**config.mk**
```make
export PLATFORM = asap7
export DESIGN_NAME = pipe_control
export DESIGN_NICKNAME = d
export VERILOG_FILES = /design/src/rtl/pipe_control.sv
export SDC_FILE = /design/constraint.sdc
export NUM_CORES = 1
export LEC_CHECK = 0
export ABC_AREA = 1
export ABC_CLOCK_PERIOD_IN_PS = 575
export BUFFER_PORTS_ARGS = -buffer_cell BUFx4_ASAP7_75t_R
export CAP_MARGIN = 20
export CELL_PAD_IN_SITES_DETAIL_PLACEMENT = 1
export CELL_PAD_IN_SITES_GLOBAL_PLACEMENT = 1
export CORE_UTILIZATION = 45
export CORNER = WC
export DETAILED_ROUTE_END_ITERATION = 8
export PLACE_DENSITY_LB_ADDON = 0.1
export SLEW_MARGIN = 20
export SYNTH_ARGS = -nofsm -noshare
export SYNTH_HDL_FRONTEND = slang
export SYNTH_SLANG_ARGS = --single-unit
```
**constraint.sdc**
```tcl
# times in ps, capacitances in fF
create_clock -name clk -period 575 [get_ports clk]
set_input_delay 28.75 -clock clk [delete_from_list [all_inputs] [get_ports clk]]
set_output_delay 28.75 -clock clk [all_outputs]
set_load 1 [all_outputs]
```
**src/rtl/pipe_control.sv**
```systemverilog
// pipe_control: pipelined control decoder for the 5-stage core.
// Decodes the ID-stage opcode into a control bundle and carries it through the
// ID/EX, EX/MEM and MEM/WB registers, so each field reaches the stage that uses it.
// It also detects load-use hazards, inserts bubbles on flush or stall, and flags
// opcodes it cannot decode.
//
// Handshake: there is no valid/ready pair. id_valid qualifies the ID-stage
// instruction for one cycle. stall is a combinational request to hold PC and
// IF/ID. flush squashes the ID instruction. Once an instruction enters ID/EX it
// advances one stage per clock, and nothing downstream can hold it back.
module pipe_control #(
  parameter int ALU_OP_W  = 2,
  parameter int REG_W     = 5,
  parameter int EXT_OPS   = 1,
  parameter int HAZARD_EN = 1
) (
  input  logic                clk,
  input  logic                rst_n,
  input  logic                id_valid,
  input  logic [6:0]          op_code,
  input  logic [REG_W-1:0]    rs1_id,
  input  logic [REG_W-1:0]    rs2_id,
  input  logic [REG_W-1:0]    rd_id,
  input  logic                flush,
  output logic                stall,
  output logic [ALU_OP_W-1:0] ex_alu_op,
  output logic                ex_alu_src,
  output logic                ex_a_pc,
  output logic                ex_branch,
  output logic                ex_jump,
  output logic                ex_illegal,
  output logic                mem_mem_read,
  output logic                mem_mem_write,
  output logic                wb_reg_write_en,
  output logic                wb_mem_to_reg
);

  localparam logic [6:0] OP_R      = 7'b0110011;
  localparam logic [6:0] OP_I_ALU  = 7'b0010011;
  localparam logic [6:0] OP_LOAD   = 7'b0000011;
  localparam logic [6:0] OP_STORE  = 7'b0100011;
  localparam logic [6:0] OP_BRANCH = 7'b1100011;
  localparam logic [6:0] OP_JAL    = 7'b1101111;
  localparam logic [6:0] OP_JALR   = 7'b1100111;
  localparam logic [6:0] OP_LUI    = 7'b0110111;
  localparam logic [6:0] OP_AUIPC  = 7'b0010111;

  localparam logic [ALU_OP_W-1:0] ALU_ADD = ALU_OP_W'(2'd0);
  localparam logic [ALU_OP_W-1:0] ALU_BR  = ALU_OP_W'(2'd1);
  localparam logic [ALU_OP_W-1:0] ALU_FN  = ALU_OP_W'(2'd2);
  localparam logic [ALU_OP_W-1:0] ALU_LUI = ALU_OP_W'(2'd3);

  localparam logic ext_on    = (EXT_OPS != 0);
  localparam logic hazard_on = (HAZARD_EN != 0);

  // Full control bundle. An all-zero value is a bubble, and that includes illegal.
  typedef struct packed {
    logic                branch;
    logic                mem_read;
    logic                mem_to_reg;
    logic [ALU_OP_W-1:0] alu_op;
    logic                mem_write;
    logic                alu_src;
    logic                a_pc;
    logic                jump;
    logic                reg_write;
    logic                illegal;
  } ctrl_t;

  ctrl_t            dec;
  ctrl_t            idex;
  logic [REG_W-1:0] idex_rd;
  logic             hazard;

  logic             exmem_mem_read;
  logic             exmem_mem_write;
  logic             exmem_reg_write;
  logic             exmem_mem_to_reg;

  logic             memwb_reg_write;
  logic             memwb_mem_to_reg;

  // ID-stage decode of op_code into the control bundle.
  always_comb begin
    dec = '0;
    case (op_code)
      OP_R: begin
        dec.alu_op    = ALU_FN;
        dec.reg_write = 1'b1;
      end
      OP_I_ALU: begin
        dec.alu_op    = ALU_ADD;
        dec.alu_src   = 1'b1;
        dec.reg_write = 1'b1;
      end
      OP_LOAD: begin
        dec.mem_read   = 1'b1;
        dec.mem_to_reg = 1'b1;
        dec.alu_op     = ALU_ADD;
        dec.alu_src    = 1'b1;
        dec.reg_write  = 1'b1;
      end
      OP_STORE: begin
        dec.alu_op    = ALU_ADD;
        dec.mem_write = 1'b1;
        dec.alu_src   = 1'b1;
      end
      OP_BRANCH: begin
        dec.branch = 1'b1;
        dec.alu_op = ALU_BR;
      end
      OP_JAL: begin
        if (ext_on) begin
          dec.a_pc      = 1'b1;
          dec.jump      = 1'b1;
          dec.reg_write = 1'b1;
        end else begin
          dec.illegal = 1'b1;
        end
      end
      OP_JALR: begin
        if (ext_on) begin
          dec.alu_src   = 1'b1;
          dec.jump      = 1'b1;
          dec.reg_write = 1'b1;
        end else begin
          dec.illegal = 1'b1;
        end
      end
      OP_LUI: begin
        if (ext_on) begin
          dec.alu_op    = ALU_LUI;
          dec.alu_src   = 1'b1;
          dec.reg_write = 1'b1;
        end else begin
          dec.illegal = 1'b1;
        end
      end
      OP_AUIPC: begin
        if (ext_on) begin
          dec.alu_src   = 1'b1;
          dec.a_pc      = 1'b1;
          dec.reg_write = 1'b1;
        end else begin
          dec.illegal = 1'b1;
        end
      end
      default: begin
        dec.illegal = 1'b1;
      end
    endcase
    // Writes to x0 are discarded, so there is no point asking WB to do one.
    if (rd_id == '0) dec.reg_write = 1'b0;
  end

  // Load-use hazard: the load now in EX writes a register that ID reads.
  // rs2 is compared for every format, because that is cheaper than decoding
  // which formats actually read it. The check is suppressed during reset and
  // during a flush, since the ID instruction is squashed in both cases.
  always_comb begin
    hazard = hazard_on & rst_n & id_valid & ~flush & idex.mem_read &
             (idex_rd != '0) & ((idex_rd == rs1_id) | (idex_rd == rs2_id));
  end

  assign stall = hazard;

  // ID/EX register. A flush, a stall or an empty ID all load a bubble.
  always_ff @(posedge clk) begin
    if (!rst_n) begin
      idex    <= '0;
      idex_rd <= '0;
    end else if (flush || hazard || !id_valid) begin
      idex    <= '0;
      idex_rd <= '0;
    end else begin
      idex    <= dec;
      idex_rd <= rd_id;
    end
  end

  // EX/MEM register. It advances every cycle and carries only the MEM and WB fields.
  always_ff @(posedge clk) begin
    if (!rst_n) begin
      exmem_mem_read   <= 1'b0;
      exmem_mem_write  <= 1'b0;
      exmem_reg_write  <= 1'b0;
      exmem_mem_to_reg <= 1'b0;
    end else begin
      exmem_mem_read   <= idex.mem_read;
      exmem_mem_write  <= idex.mem_write;
      exmem_reg_write  <= idex.reg_write;
      exmem_mem_to_reg <= idex.mem_to_reg;
    end
  end

  // MEM/WB register. It advances every cycle and carries only the WB fields.
  always_ff @(posedge clk) begin
    if (!rst_n) begin
      memwb_reg_write  <= 1'b0;
      memwb_mem_to_reg <= 1'b0;
    end else begin
      memwb_reg_write  <= exmem_reg_write;
      memwb_mem_to_reg <= exmem_mem_to_reg;
    end
  end

  assign ex_alu_op       = idex.alu_op;
  assign ex_alu_src      = idex.alu_src;
  assign ex_a_pc         = idex.a_pc;
  assign ex_branch       = idex.branch;
  assign ex_jump         = idex.jump;
  assign ex_illegal      = idex.illegal;
  assign mem_mem_read    = exmem_mem_read;
  assign mem_mem_write   = exmem_mem_write;
  assign wb_reg_write_en = memwb_reg_write;
  assign wb_mem_to_reg   = memwb_mem_to_reg;

endmodule

```
* Yosys cells after proc, flatten, opt, wreduce, memory -nomap -nowiden
Cells that the tools add are included.
Word-level totals: output and inout port bits 12, logic and storage cells 57, register bits after elaboration 22
Operators by class: reductions and logical operators 12, equal/unequal tests 11, muxes and demuxes 9, bitwise operators 8
Operator list (number):
- $eq A7 B6 Y1 const B | 3
- $eq A7 B7 Y1 const B | 3
- $eq A7 B5 Y1 const B | 2
- $eq A5 B5 Y1 | 2
- $reduce_or A9 Y1 | 1
- $eq A7 B2 Y1 const B | 1
- $mux W1 | 7
- $reduce_or A7 Y1 | 1
- $pmux W2 S3 | 1
- $reduce_or A2 Y1 | 3
- $reduce_or A6 Y1 | 1
- $and A1 B1 Y1 | 5
- $logic_not A5 Y1 | 1
- $reduce_bool A5 Y1 | 1
- $reduce_or A3 Y1 | 1
- $logic_or A1 B1 Y1 | 2
- $mux W2 | 1
- $not A1 Y1 | 2
- $logic_not A1 Y1 | 1
- $or A1 B1 Y1 | 1

* Logic depth before layout (Yosys ltp)
Gate-level depths: netlist (run 1).
depth in word-level cells 8, gate-level depth with buffers 8

* Worst setup path after synthesis (run 1)
Ideal clock, no wire load.
kind flip-flop to flip-flop, start point register idex_rd[2], end point register idex[1] in the netlist's numbering, arrival time 299.6 ps, required time 545.0 ps, setup time 30.0 ps, cell stages (with the launch flop) 8, setup slack 245.4 ps, path through DFFHQNx1 > XNOR2x2 > NOR2x1 > NAND3x1 > AOI21x1 > BUFx6f > BUFx16f > NOR3x2
On the way: word-level cells in the longest chain between the ends 6
Ends and longest elaborated chain:
- start: declaration | line 72 | logic [REG_W-1:0] idex_rd;
- start signal: assignment | line 177 | idex_rd <= rd_id;
- $eq A5 B5 Y1 or $reduce_bool A5 Y1 (tied branches) | line 162 | (idex_rd != '0) & ((idex_rd == rs1_id) | (idex_rd == rs2_id));
- $or A1 B1 Y1 or $and A1 B1 Y1 (tied branches) | line 162, 161
- $and A1 B1 Y1 (*) | line 162
- net stall | line 25 | output logic stall,
- $logic_or A1 B1 Y1 (*) (2 in series) | line 172 | end else if (flush || hazard || !id_valid) begin
- $reduce_or A3 Y1 (no source line) (*)
- end signal: assignment | line 170 | idex <= '0;
- end signal: assignment | line 173 | idex <= '0;
- end signal: assignment | line 176 | idex <= dec;
- end: declaration | line 71 | ctrl_t idex;
Mark *: on every way through the listed nets, which the timed path passes. The rest lies on a longest branch. A chain may end at the register's enable or synchronous reset.

* Final worst setup path (run 1)
start point register idex_rd[2], end point register idex (netlist bit ex_illegal)
On the way: word-level cells in the longest chain between the ends 6
Ends and longest elaborated chain (line):
- $eq A5 B5 Y1 or $reduce_bool A5 Y1 (tied branches) | 162
- $or A1 B1 Y1 or $and A1 B1 Y1 (tied branches) | 162, 161
- $and A1 B1 Y1 (*) | 162
- $logic_or A1 B1 Y1 (*) (2 in series) | 172
- $reduce_or A2 Y1 (no source line) (*)
Every way passes the cells marked *; elsewhere a longest branch is shown, timed or not.

==> flow_metrics.env, run 1 <==
export IMPL_pwr_share_clk=0.221
export IMPL_fin_skew_ps=7.425
export IMPL_setup_violations=0
export IMPL_final_hold_viol_count=0
export IMPL_worst_slew_pin_slew_ps=225.9
export IMPL_grt_overflow_total=0
export IMPL_grtUsageTotal=0.06039
export IMPL_finalSetupTns_ps=0
export IMPL_maxCapViolations=0
export IMPL_cts_root_buffer="BUFx2"
export IMPL_synth_top_area_share=0.3067
export IMPL_synth_cell_types=26
export IMPL_post_synth_cell_area_avg_um2=0.1429
export IMPL_viasPerCell=5.083
export IMPL_min_period_ps=396.5
export IMPL_min_path_type="in2reg"
export IMPL_path_class="reg2reg"
export IMPL_final_cells=217
export IMPL_die_w_um=8.499
export IMPL_synth_area_um2=19.01
export IMPL_ios=38
export IMPL_endpoint_kind="flop"
export IMPL_cts_sinks=20
export IMPL_floorplan_initialDensity=0.4764
export IMPL_synth_warnings=1
export IMPL_finalMaxSlewViolations=0
export IMPL_htree_levels=1
export IMPL_placed_area_um2=23.33
export IMPL_cellPowerDensity_nw_per_um2=2501
export IMPL_cp_arrival_ps=454
export IMPL_dp_cells=211
export IMPL_reg2reg_slack_ps=178
export IMPL_cp_max_fo=10
export IMPL_firstDrtPassIters=2
export IMPL_num_rows=23
export IMPL_syn_nets=159
export IMPL_synthFlopType="DFFHQNx1"
export IMPL_clk_path_buf_depth=2
export IMPL_fin_ws_ps=178.5
export IMPL_final_cell_mix="BUFx4, INVx1, DFFHQNx1"
export IMPL_wire_per_inst_um=1.373
export IMPL_area_growth_pct=25.00
export IMPL_numCtsBuffers=3
export IMPL_cts_resized=0
export IMPL_drt_iter0_drc=3
export IMPL_combPwrFrac=0.225
export IMPL_nets=199
export IMPL_rsz0062_at_grt="no"
export IMPL_dieArea_um2=72.23
export IMPL_status="finished clean"
export IMPL_antenna_cells=0
export IMPL_clock_latency_ps=68
export IMPL_swShare=0.2604
export IMPL_postCtsSetupRepairBufs=0
export IMPL_irDropWorstVdd_mv=0.8859
export IMPL_wirelength_um=298
export IMPL_seq_area_frac_synth=0.3067
export IMPL_core_area_um2=39.91
export IMPL_max_freq_mhz=2522
export IMPL_drive_gt1_frac=0.4327
export IMPL_switchingPower_w=0.00001547
export IMPL_vias=1103
export IMPL_largest_register_ffs=5
export IMPL_dpl_hpwl_um=271.8
export IMPL_leakagePower_nw=284.2
export IMPL_die_height_um=8.499
export IMPL_ys_seq_elements=20
export IMPL_final_common_cell="BUFx4"
export IMPL_fin_area_um2=23.77
export IMPL_worstSetupStartpointType="flop"
export IMPL_grt_pass1_vias=1263
export IMPL_synthArstFlopShare=0
export IMPL_yosysTopAreaCell="DFFHQNx1"
export IMPL_synth_area_leaders="DFFHQNx1, NOR3x2, NAND3x1"
export IMPL_worstPathRequired_ps=632
export IMPL_numPortBuffers=37
export IMPL_top_register="idex_rd"
export IMPL_tritoncts="done"
export IMPL_drc=0
export IMPL_grt_first_pass_wirelength_um=524
export IMPL_hold_buffers=2
export IMPL_max_slew_margin_rel=0.2941
export IMPL_p_seq_frac=0.554
export IMPL_pre_cts_slack_ps=188.5
export IMPL_postRouteAntennaNets=0
export IMPL_cts_clk_slew_worst_paths_ps=50
export IMPL_gp_congestion=0.4733
export IMPL_synth_cells=133
export IMPL_intPower_w=0.00004367
export IMPL_grt_start_max_net_pins=16
export IMPL_fin_crit_sh=0.6896
==> logic make-up after synthesis <==
family          synth area share
simple gates              0.4241
compound gates           0.06518
buf+inv                   0.1196
xor+xnor                 0.08436
flops                     0.3067
==> per-stage QoR <==
step                 power (W)  utilization  hold WS (ps)
floorplan           0.00004280            -         40.80
global placement    0.00004728       0.5846         71.98
detailed placement  0.00004753       0.5846         72.18
CTS                 0.00005992       0.5937         3.594
global route        0.00006186       0.5955         3.537
finish              0.00005943       0.5955         10.92
==> worst max-delay path, stage by stage (launching register included) <==
cell	delay [ps]
DFFHQNx1	106
XNOR2x2	66
NOR2x1	20
NAND3x1	19
AOI21x1	26
BUFx2	97
NOR3x1	48
==> cell usage after synthesis (2+ instances only) <==
cell type and count:
OR2x2 2, OAI21x1 3, BUFx2 2, AND3x1 2, NOR3x2 9, NAND2x1 7
INVx1 26, NOR3x1 7, NOR2x1 14, NAND3x1 8, OR3x1 3, XNOR2x2 8
INVx2 2, BUFx3 3, DFFHQNx1 20, AOI21x1 4, XOR2x2 2, BUFx6f 2
NOR2x2 2
==> metal layers <==
metal / routed length, um / vias up / global-route usage
M1: - / 475 / -
M2: 103 / 560 / 0.1053
M3: 142 / 45 / 0.1238
M4: 27 / 23 / 0.02918
M5: 25 / 0 / 0.03875
M6: 0 / 0 / 0
M7: 0 / - / 0
==> area by class of cell <==
class / instances / area (um2)
fillers: 290 / 16.14
multi-input cells: 77 / 10.91
flip-flops and latches: 20 / 5.832
repair buffers: 43 / 4.214
well taps: 46 / 1.341
inverters: 28 / 1.254
clock buffers: 3 / 0.2187
==> worst paths after layout <==
check	start	end	cells past startpoint
hold reg to reg	idex[1]$_SDFF_PP0_	exmem_reg_write$_SDFF_PN0_	1
setup / recovery	idex_rd[2]$_SDFF_PP0_	ex_illegal$_SDFF_PP0_	6
hold / removal	rd_id[2]	idex_rd[2]$_SDFF_PP0_	3
setup reg to reg	idex_rd[2]$_SDFF_PP0_	ex_illegal$_SDFF_PP0_	6
==> power by group through the flow <==
| stage | logic [W] | registers [W] | clock network (W) |
|---|---|---|---|
| 6_report | 0.0000134 | 0.0000329 | 0.0000131 |
| 4_1_cts | 0.0000134 | 0.0000329 | 0.0000136 |
| 2_1_floorplan | 0.00000854 | 0.0000343 | 0 |
| 5_1_grt | 0.0000140 | 0.0000329 | 0.0000150 |
| 3_5_place_dp | 0.0000132 | 0.0000343 | 0 |
| 3_3_place_gp | 0.0000130 | 0.0000343 | 0 |
No activity file was read; power rests on OpenSTA's default activity.
==> inputs of run 2 (changes only) <==
Settings changed: ABC_CLOCK_PERIOD_IN_PS 575 to 380, CORE_UTILIZATION 45 to 42.
Clock period 575 ps to 380 ps, I/O delays scaled along.
==> flow_metrics.env, run 2 (synthesized netlist as in run 1, its figures left out) <==
export IMPL_dp_cells=213
export IMPL_rsz0062_at_grt="no"
export IMPL_core_area_um2=43.39
export IMPL_fillCellCount=321
export IMPL_worstSetupStartpointType="flop"
export IMPL_drt_iter0_drc=9
export IMPL_final_common_cell="BUFx4"
export IMPL_worstPathRequired_ps=361
export IMPL_fin_ws_ps=19.07
export IMPL_cp_arrival_ps=342
export IMPL_final_cells=224
export IMPL_postRouteAntennaNets=0
export IMPL_clock_latency_ps=67
export IMPL_area_growth_pct=27.76
export IMPL_min_path_type="in2reg"
export IMPL_r2r_end="ex_illegal$_SDFF_PP0_"
export IMPL_finalSetupTns_ps=0
export IMPL_firstDrtPassIters=2
export IMPL_seqCellArea_um2=5.832
export IMPL_top_register="idex_rd"
export IMPL_max_freq_mhz=2771
export IMPL_path_class="reg2out"
export IMPL_cp_max_fo=3
export IMPL_vias=1134
export IMPL_ios=38
export IMPL_clk_path_buf_depth=2
export IMPL_wirelength_um=293
export IMPL_die_height_um=8.728
export IMPL_cellPowerDensity_nw_per_um2=3880
export IMPL_drc=0
export IMPL_multi_input_area_um2=10.91
export IMPL_leakagePower_nw=293.4
export IMPL_finalMaxSlewViolations=0
export IMPL_fin_crit_sh=0.9498
export IMPL_max_slew_margin_rel=0.5179
export IMPL_final_cell_mix="BUFx4, INVx1, DFFHQNx1"
export IMPL_numPortBuffers=37
export IMPL_setup_violations=0
export IMPL_hold_depth=4
export IMPL_grt_overflow_total=0
export IMPL_grt_first_pass_wirelength_um=519
export IMPL_dpl_hpwl_um=268.9
export IMPL_pre_cts_slack_ps=41.34
export IMPL_antenna_cells=0
export IMPL_cts_sinks=20
export IMPL_dieArea_um2=76.18
export IMPL_cts_root_buffer="BUFx2"
export IMPL_viasPerCell=5.063
export IMPL_gp_congestion=0.4802
export IMPL_final_hold_viol_count=0
export IMPL_tritoncts="done"
export IMPL_numCtsBuffers=3
export IMPL_holdWs_ps=7.354
export IMPL_nets=203
export IMPL_largest_register_ffs=5
export IMPL_r2r_cells=6
export IMPL_num_rows=24
export IMPL_reg2reg_slack_ps=33
export IMPL_irDropWorstVdd_mv=1.160
export IMPL_grt_start_max_net_pins=16
export IMPL_hold_start="op_code[3]"
export IMPL_fin_skew_ps=6.827
export IMPL_worst_slew_pin_slew_ps=154.3
export IMPL_die_w_um=8.728
export IMPL_cts_clk_slew_worst_paths_ps=51
export IMPL_drive_gt1_frac=0.4489
export IMPL_grtUsageTotal=0.05301
export IMPL_htree_levels=1
export IMPL_endpoint_kind="primary output"
export IMPL_holdPathEnd="ex_illegal$_SDFF_PP0_"
export IMPL_status="finished clean"
export IMPL_grt_pass1_vias=1254
export IMPL_maxCapViolations=0
export IMPL_r2r_start="idex_rd[1]$_SDFF_PP0_"
export IMPL_wire_per_inst_um=1.308
export IMPL_min_period_ps=360.9
export IMPL_floorplan_initialDensity=0.4382
==> run 2: critical path, cell delays in order (launching register included) <==
cell      delay [ps]
DFFHQNx1         101
XNOR2x2           63
NOR2x1            25
NAND3x1           20
AOI21x1           30
BUFx4f            35
==> run 2: worst max-delay path by stage <==
| stage | start | end |
|---|---|---|
| global placement | idex_rd[4]$_SDFF_PP0_ | idex_rd[1]$_SDFF_PP0_ |
| detailed placement | idex_rd[2]$_SDFF_PP0_ | idex_rd[1]$_SDFF_PP0_ |
| global route | idex_rd[1]$_SDFF_PP0_ | stall |
| CTS | idex_rd[2]$_SDFF_PP0_ | stall |
| floorplan | idex_rd[2]$_SDFF_PP0_ | idex[1]$_SDFF_PP0_ |
| finish | idex_rd[1]$_SDFF_PP0_ | stall |
==> run 2: routing by layer <==
layer / up-vias / routed length [um] / track usage
M3: 45 / 142 / 0.1070
M2: 583 / 111 / 0.1076
M6: 0 / 0 / 0
M7: - / 0 / 0
M1: 484 / - / -
M4: 22 / 23 / 0.02466
M5: 0 / 16 / 0.01852
==> run 2: layout make-up <==
class | instances | area share
well taps | 48 | 0.05762
inverters | 28 | 0.05162
repair buffers | 47 | 0.1879
flip-flops and latches | 20 | 0.2401
multi-input cells | 77 | 0.4490
clock buffers | 4 | 0.01381
==> run 2: what timing repair did <==
| action | CTS | global route |
|---|---|---|
| endpoints found under the setup margin | 0 | 1 |
| resized for setup | 0 | 1 |
| setup buffers | 0 | 1 |
| endpoints found under the hold margin | 9 | 1 |
| hold buffers | 5 | 1 |
==> run 2: where the power goes <==
group	total, W	internal [W]	switching, W
sequential	0.0000497	0.0000492	0.000000412
clock	0.0000239	0.0000101	0.0000138
combinational	0.0000206	0.0000108	0.00000958
total	0.0000942	0.0000701	0.0000238
==> run 2: through the flow <==
stage / utilization / cell area [um2] / total power [W]
global placement: 0.5400 / 23.43 / 0.00007145
floorplan: - / 19.01 / 0.00006466
detailed placement: 0.5400 / 23.43 / 0.00007175
finish: 0.5598 / 24.29 / 0.00009424
CTS: 0.5561 / 24.13 / 0.00009490
global route: 0.5598 / 24.29 / 0.00009720
==> inputs of run 3 (changes only) <==
==> constraint.sdc (replaced) <==
# times in ps, capacitances in fF
create_clock -name clk -period 380 [get_ports clk]
set_input_delay 76 -clock clk [delete_from_list [all_inputs] [get_ports clk]]
set_output_delay 76 -clock clk [all_outputs]
set_load 1 [all_outputs]
==> flow_metrics.env, run 3 (synthesized netlist as in run 1, its figures left out) <==
export IMPL_drc=0
export IMPL_drt_m2_wl_um=111
export IMPL_cellPowerDensity_nw_per_um2=3744
export IMPL_drt_iter0_drc=17
export IMPL_nets=197
export IMPL_grt_start_max_net_pins=16
export IMPL_viasPerCell=5.037
export IMPL_cp_slowest_cell="DFFHQNx1"
export IMPL_seqCellArea_um2=5.832
export IMPL_worst_slew_pin_slew_ps=101.7
export IMPL_violations="setup timing"
export IMPL_top_register="idex_rd"
export IMPL_antenna_cells=0
export IMPL_die_w_um=8.728
export IMPL_dpl_hpwl_um=260.5
export IMPL_clock_latency_ps=67
export IMPL_min_path_type="in2reg"
export IMPL_cp_num_buf_inv=1
export IMPL_fin_crit_sh=1.084
export IMPL_wirelength_um=289
export IMPL_pwr_share_clk=0.221
export IMPL_endpoint_kind="primary output"
export IMPL_cts_sinks=20
export IMPL_tritoncts="done"
export IMPL_p_seq_frac=0.556
export IMPL_postRouteAntennaNets=0
export IMPL_max_slew_margin_rel=0.6822
export IMPL_combPwrFrac=0.222
export IMPL_critical_path_max_stage_delay_ps=106
export IMPL_final_cell_mix="BUFx4, INVx1, DFFHQNx1"
export IMPL_grt_first_pass_wirelength_um=514
export IMPL_switchingPower_w=0.00002319
export IMPL_wl_m4_um=23
export IMPL_die_height_um=8.728
export IMPL_numCtsBuffers=3
export IMPL_vias=1093
export IMPL_multi_input_area_um2=10.91
export IMPL_m3_length_um=131
export IMPL_grt_overflow_total=0
export IMPL_dieArea_um2=76.18
export IMPL_holdWs_ps=50.25
export IMPL_fin_skew_ps=6.430
export IMPL_intPower_w=0.00006589
export IMPL_core_area_um2=43.39
export IMPL_worstPathRequired_ps=304
export IMPL_fillCellCount=294
export IMPL_fin_area_um2=23.87
export IMPL_grtUsageTotal=0.05242
export IMPL_wire_per_inst_um=1.332
export IMPL_worstSetupStartpointType="flop"
export IMPL_irDropWorstVdd_mv=1.024
export IMPL_rsz0062_at_grt="yes"
export IMPL_htree_levels=1
export IMPL_fin_ws_ps=-32.06
export IMPL_power_w=0.00008937
export IMPL_num_rows=24
export IMPL_gp_congestion=0.4800
export IMPL_max_freq_mhz=2427
export IMPL_min_period_ps=412.1
export IMPL_firstDrtPassIters=2
export IMPL_largest_register_ffs=5
export IMPL_leakagePower_nw=292.6
export IMPL_path_delay_family="flip-flops"
export IMPL_setup_violations=1
export IMPL_grt_pass1_vias=1211
export IMPL_cts_clk_slew_worst_paths_ps=49
export IMPL_ios=38
export IMPL_clk_path_buf_depth=2
export IMPL_cp_arrival_ps=336
export IMPL_placed_area_um2=23.43
export IMPL_status="finished, violations left"
export IMPL_path_class="reg2out"
export IMPL_cp_max_fo=3
export IMPL_drive_gt1_frac=0.4260
export IMPL_cts_root_buffer="BUFx2"
export IMPL_path_cells="XNOR2x2 -> NOR2x2 -> NAND3x1 -> AOI21x1 -> BUFx4f"
export IMPL_area_growth_pct=25.54
export IMPL_maxCapViolations=0
export IMPL_numPortBuffers=37
export IMPL_final_hold_viol_count=0
export IMPL_swShare=0.2595
export IMPL_floorplan_initialDensity=0.4382
export IMPL_final_common_cell="BUFx4"
export IMPL_finalMaxSlewViolations=0
==> run 3: cell types whose count changed in the layout (fill, tap and decap cells not counted), sizes merged <==
cell  delta
BUF      -7
==> run 3: final timing paths <==
kind / startpoint / to / slack [ps] / depth (start not counted)
worst min register to register: exmem_reg_write$_SDFF_PN0_ / wb_reg_write_en$_SDFF_PN0_ / 66 / 1
worst max-delay path: idex_rd[4]$_SDFF_PP0_ / stall / -32 / 5
worst min-delay path: rd_id[0] / idex_rd[0]$_SDFF_PP0_ / 50 / 3
worst max register to register: idex_rd[4]$_SDFF_PP0_ / ex_illegal$_SDFF_PP0_ / 12 / 7
==> run 3: power groups by stage <==
| stage | sequential (W) | combinational [W] | clock (W) |
|---|---|---|---|
| floorplan | 0.0000518 | 0.0000128 | 0 |
| global placement | 0.0000519 | 0.0000196 | 0 |
| detailed placement | 0.0000519 | 0.0000199 | 0 |
| CTS | 0.0000498 | 0.0000200 | 0.0000202 |
| global route | 0.0000497 | 0.0000208 | 0.0000218 |
| finish | 0.0000497 | 0.0000199 | 0.0000198 |
==> run 3: area by class of cell <==
cell class	instances	area share
Sequential cell	20	0.2443
Clock buffer	3	0.009163
Tap cell	48	0.05864
Multi-Input combinational cell	77	0.4569
Timing Repair Buffer	41	0.1784
Inverter	28	0.05254
==> run 3: tightest hold or removal path, delay by kind of cell <==
family                 cells  cell delay (ps)
buffers and inverters      2               50
AND/OR/NAND/NOR            1               18
==> run 3: what timing repair did <==
item,in CTS,in global routing
gates resized for setup,1,1
setup endpoints to repair,1,1
hold endpoints to repair,0,0
hold buffers,0,0
pin swaps,4,5
setup buffers,0,2
==> run 3: metal layers <==
layer	track usage	up-vias	part of all wire
M1	-	473	-
M2	0.1064	554	0.38
M3	0.09784	44	0.45
M4	0.02520	22	0.080
M5	0.02806	0	0.076
M6	0	0	0
M7	0	-	0
==> run 3: per-stage QoR <==
| stage | utilization | std cells | setup slack [ps] | TNS [ps] |
|---|---|---|---|---|
| floorplan | - | 133 | 15.57 | 0 |
| global placement | 0.5400 | 212 | 28.45 | 0 |
| detailed placement | 0.5400 | 212 | 29.06 | 0 |
| CTS | 0.5454 | 215 | -43.67 | -43.67 |
| global route | 0.5501 | 217 | -47.42 | -47.42 |
| finish | 0.5501 | 217 | -32.06 | -32.06 |
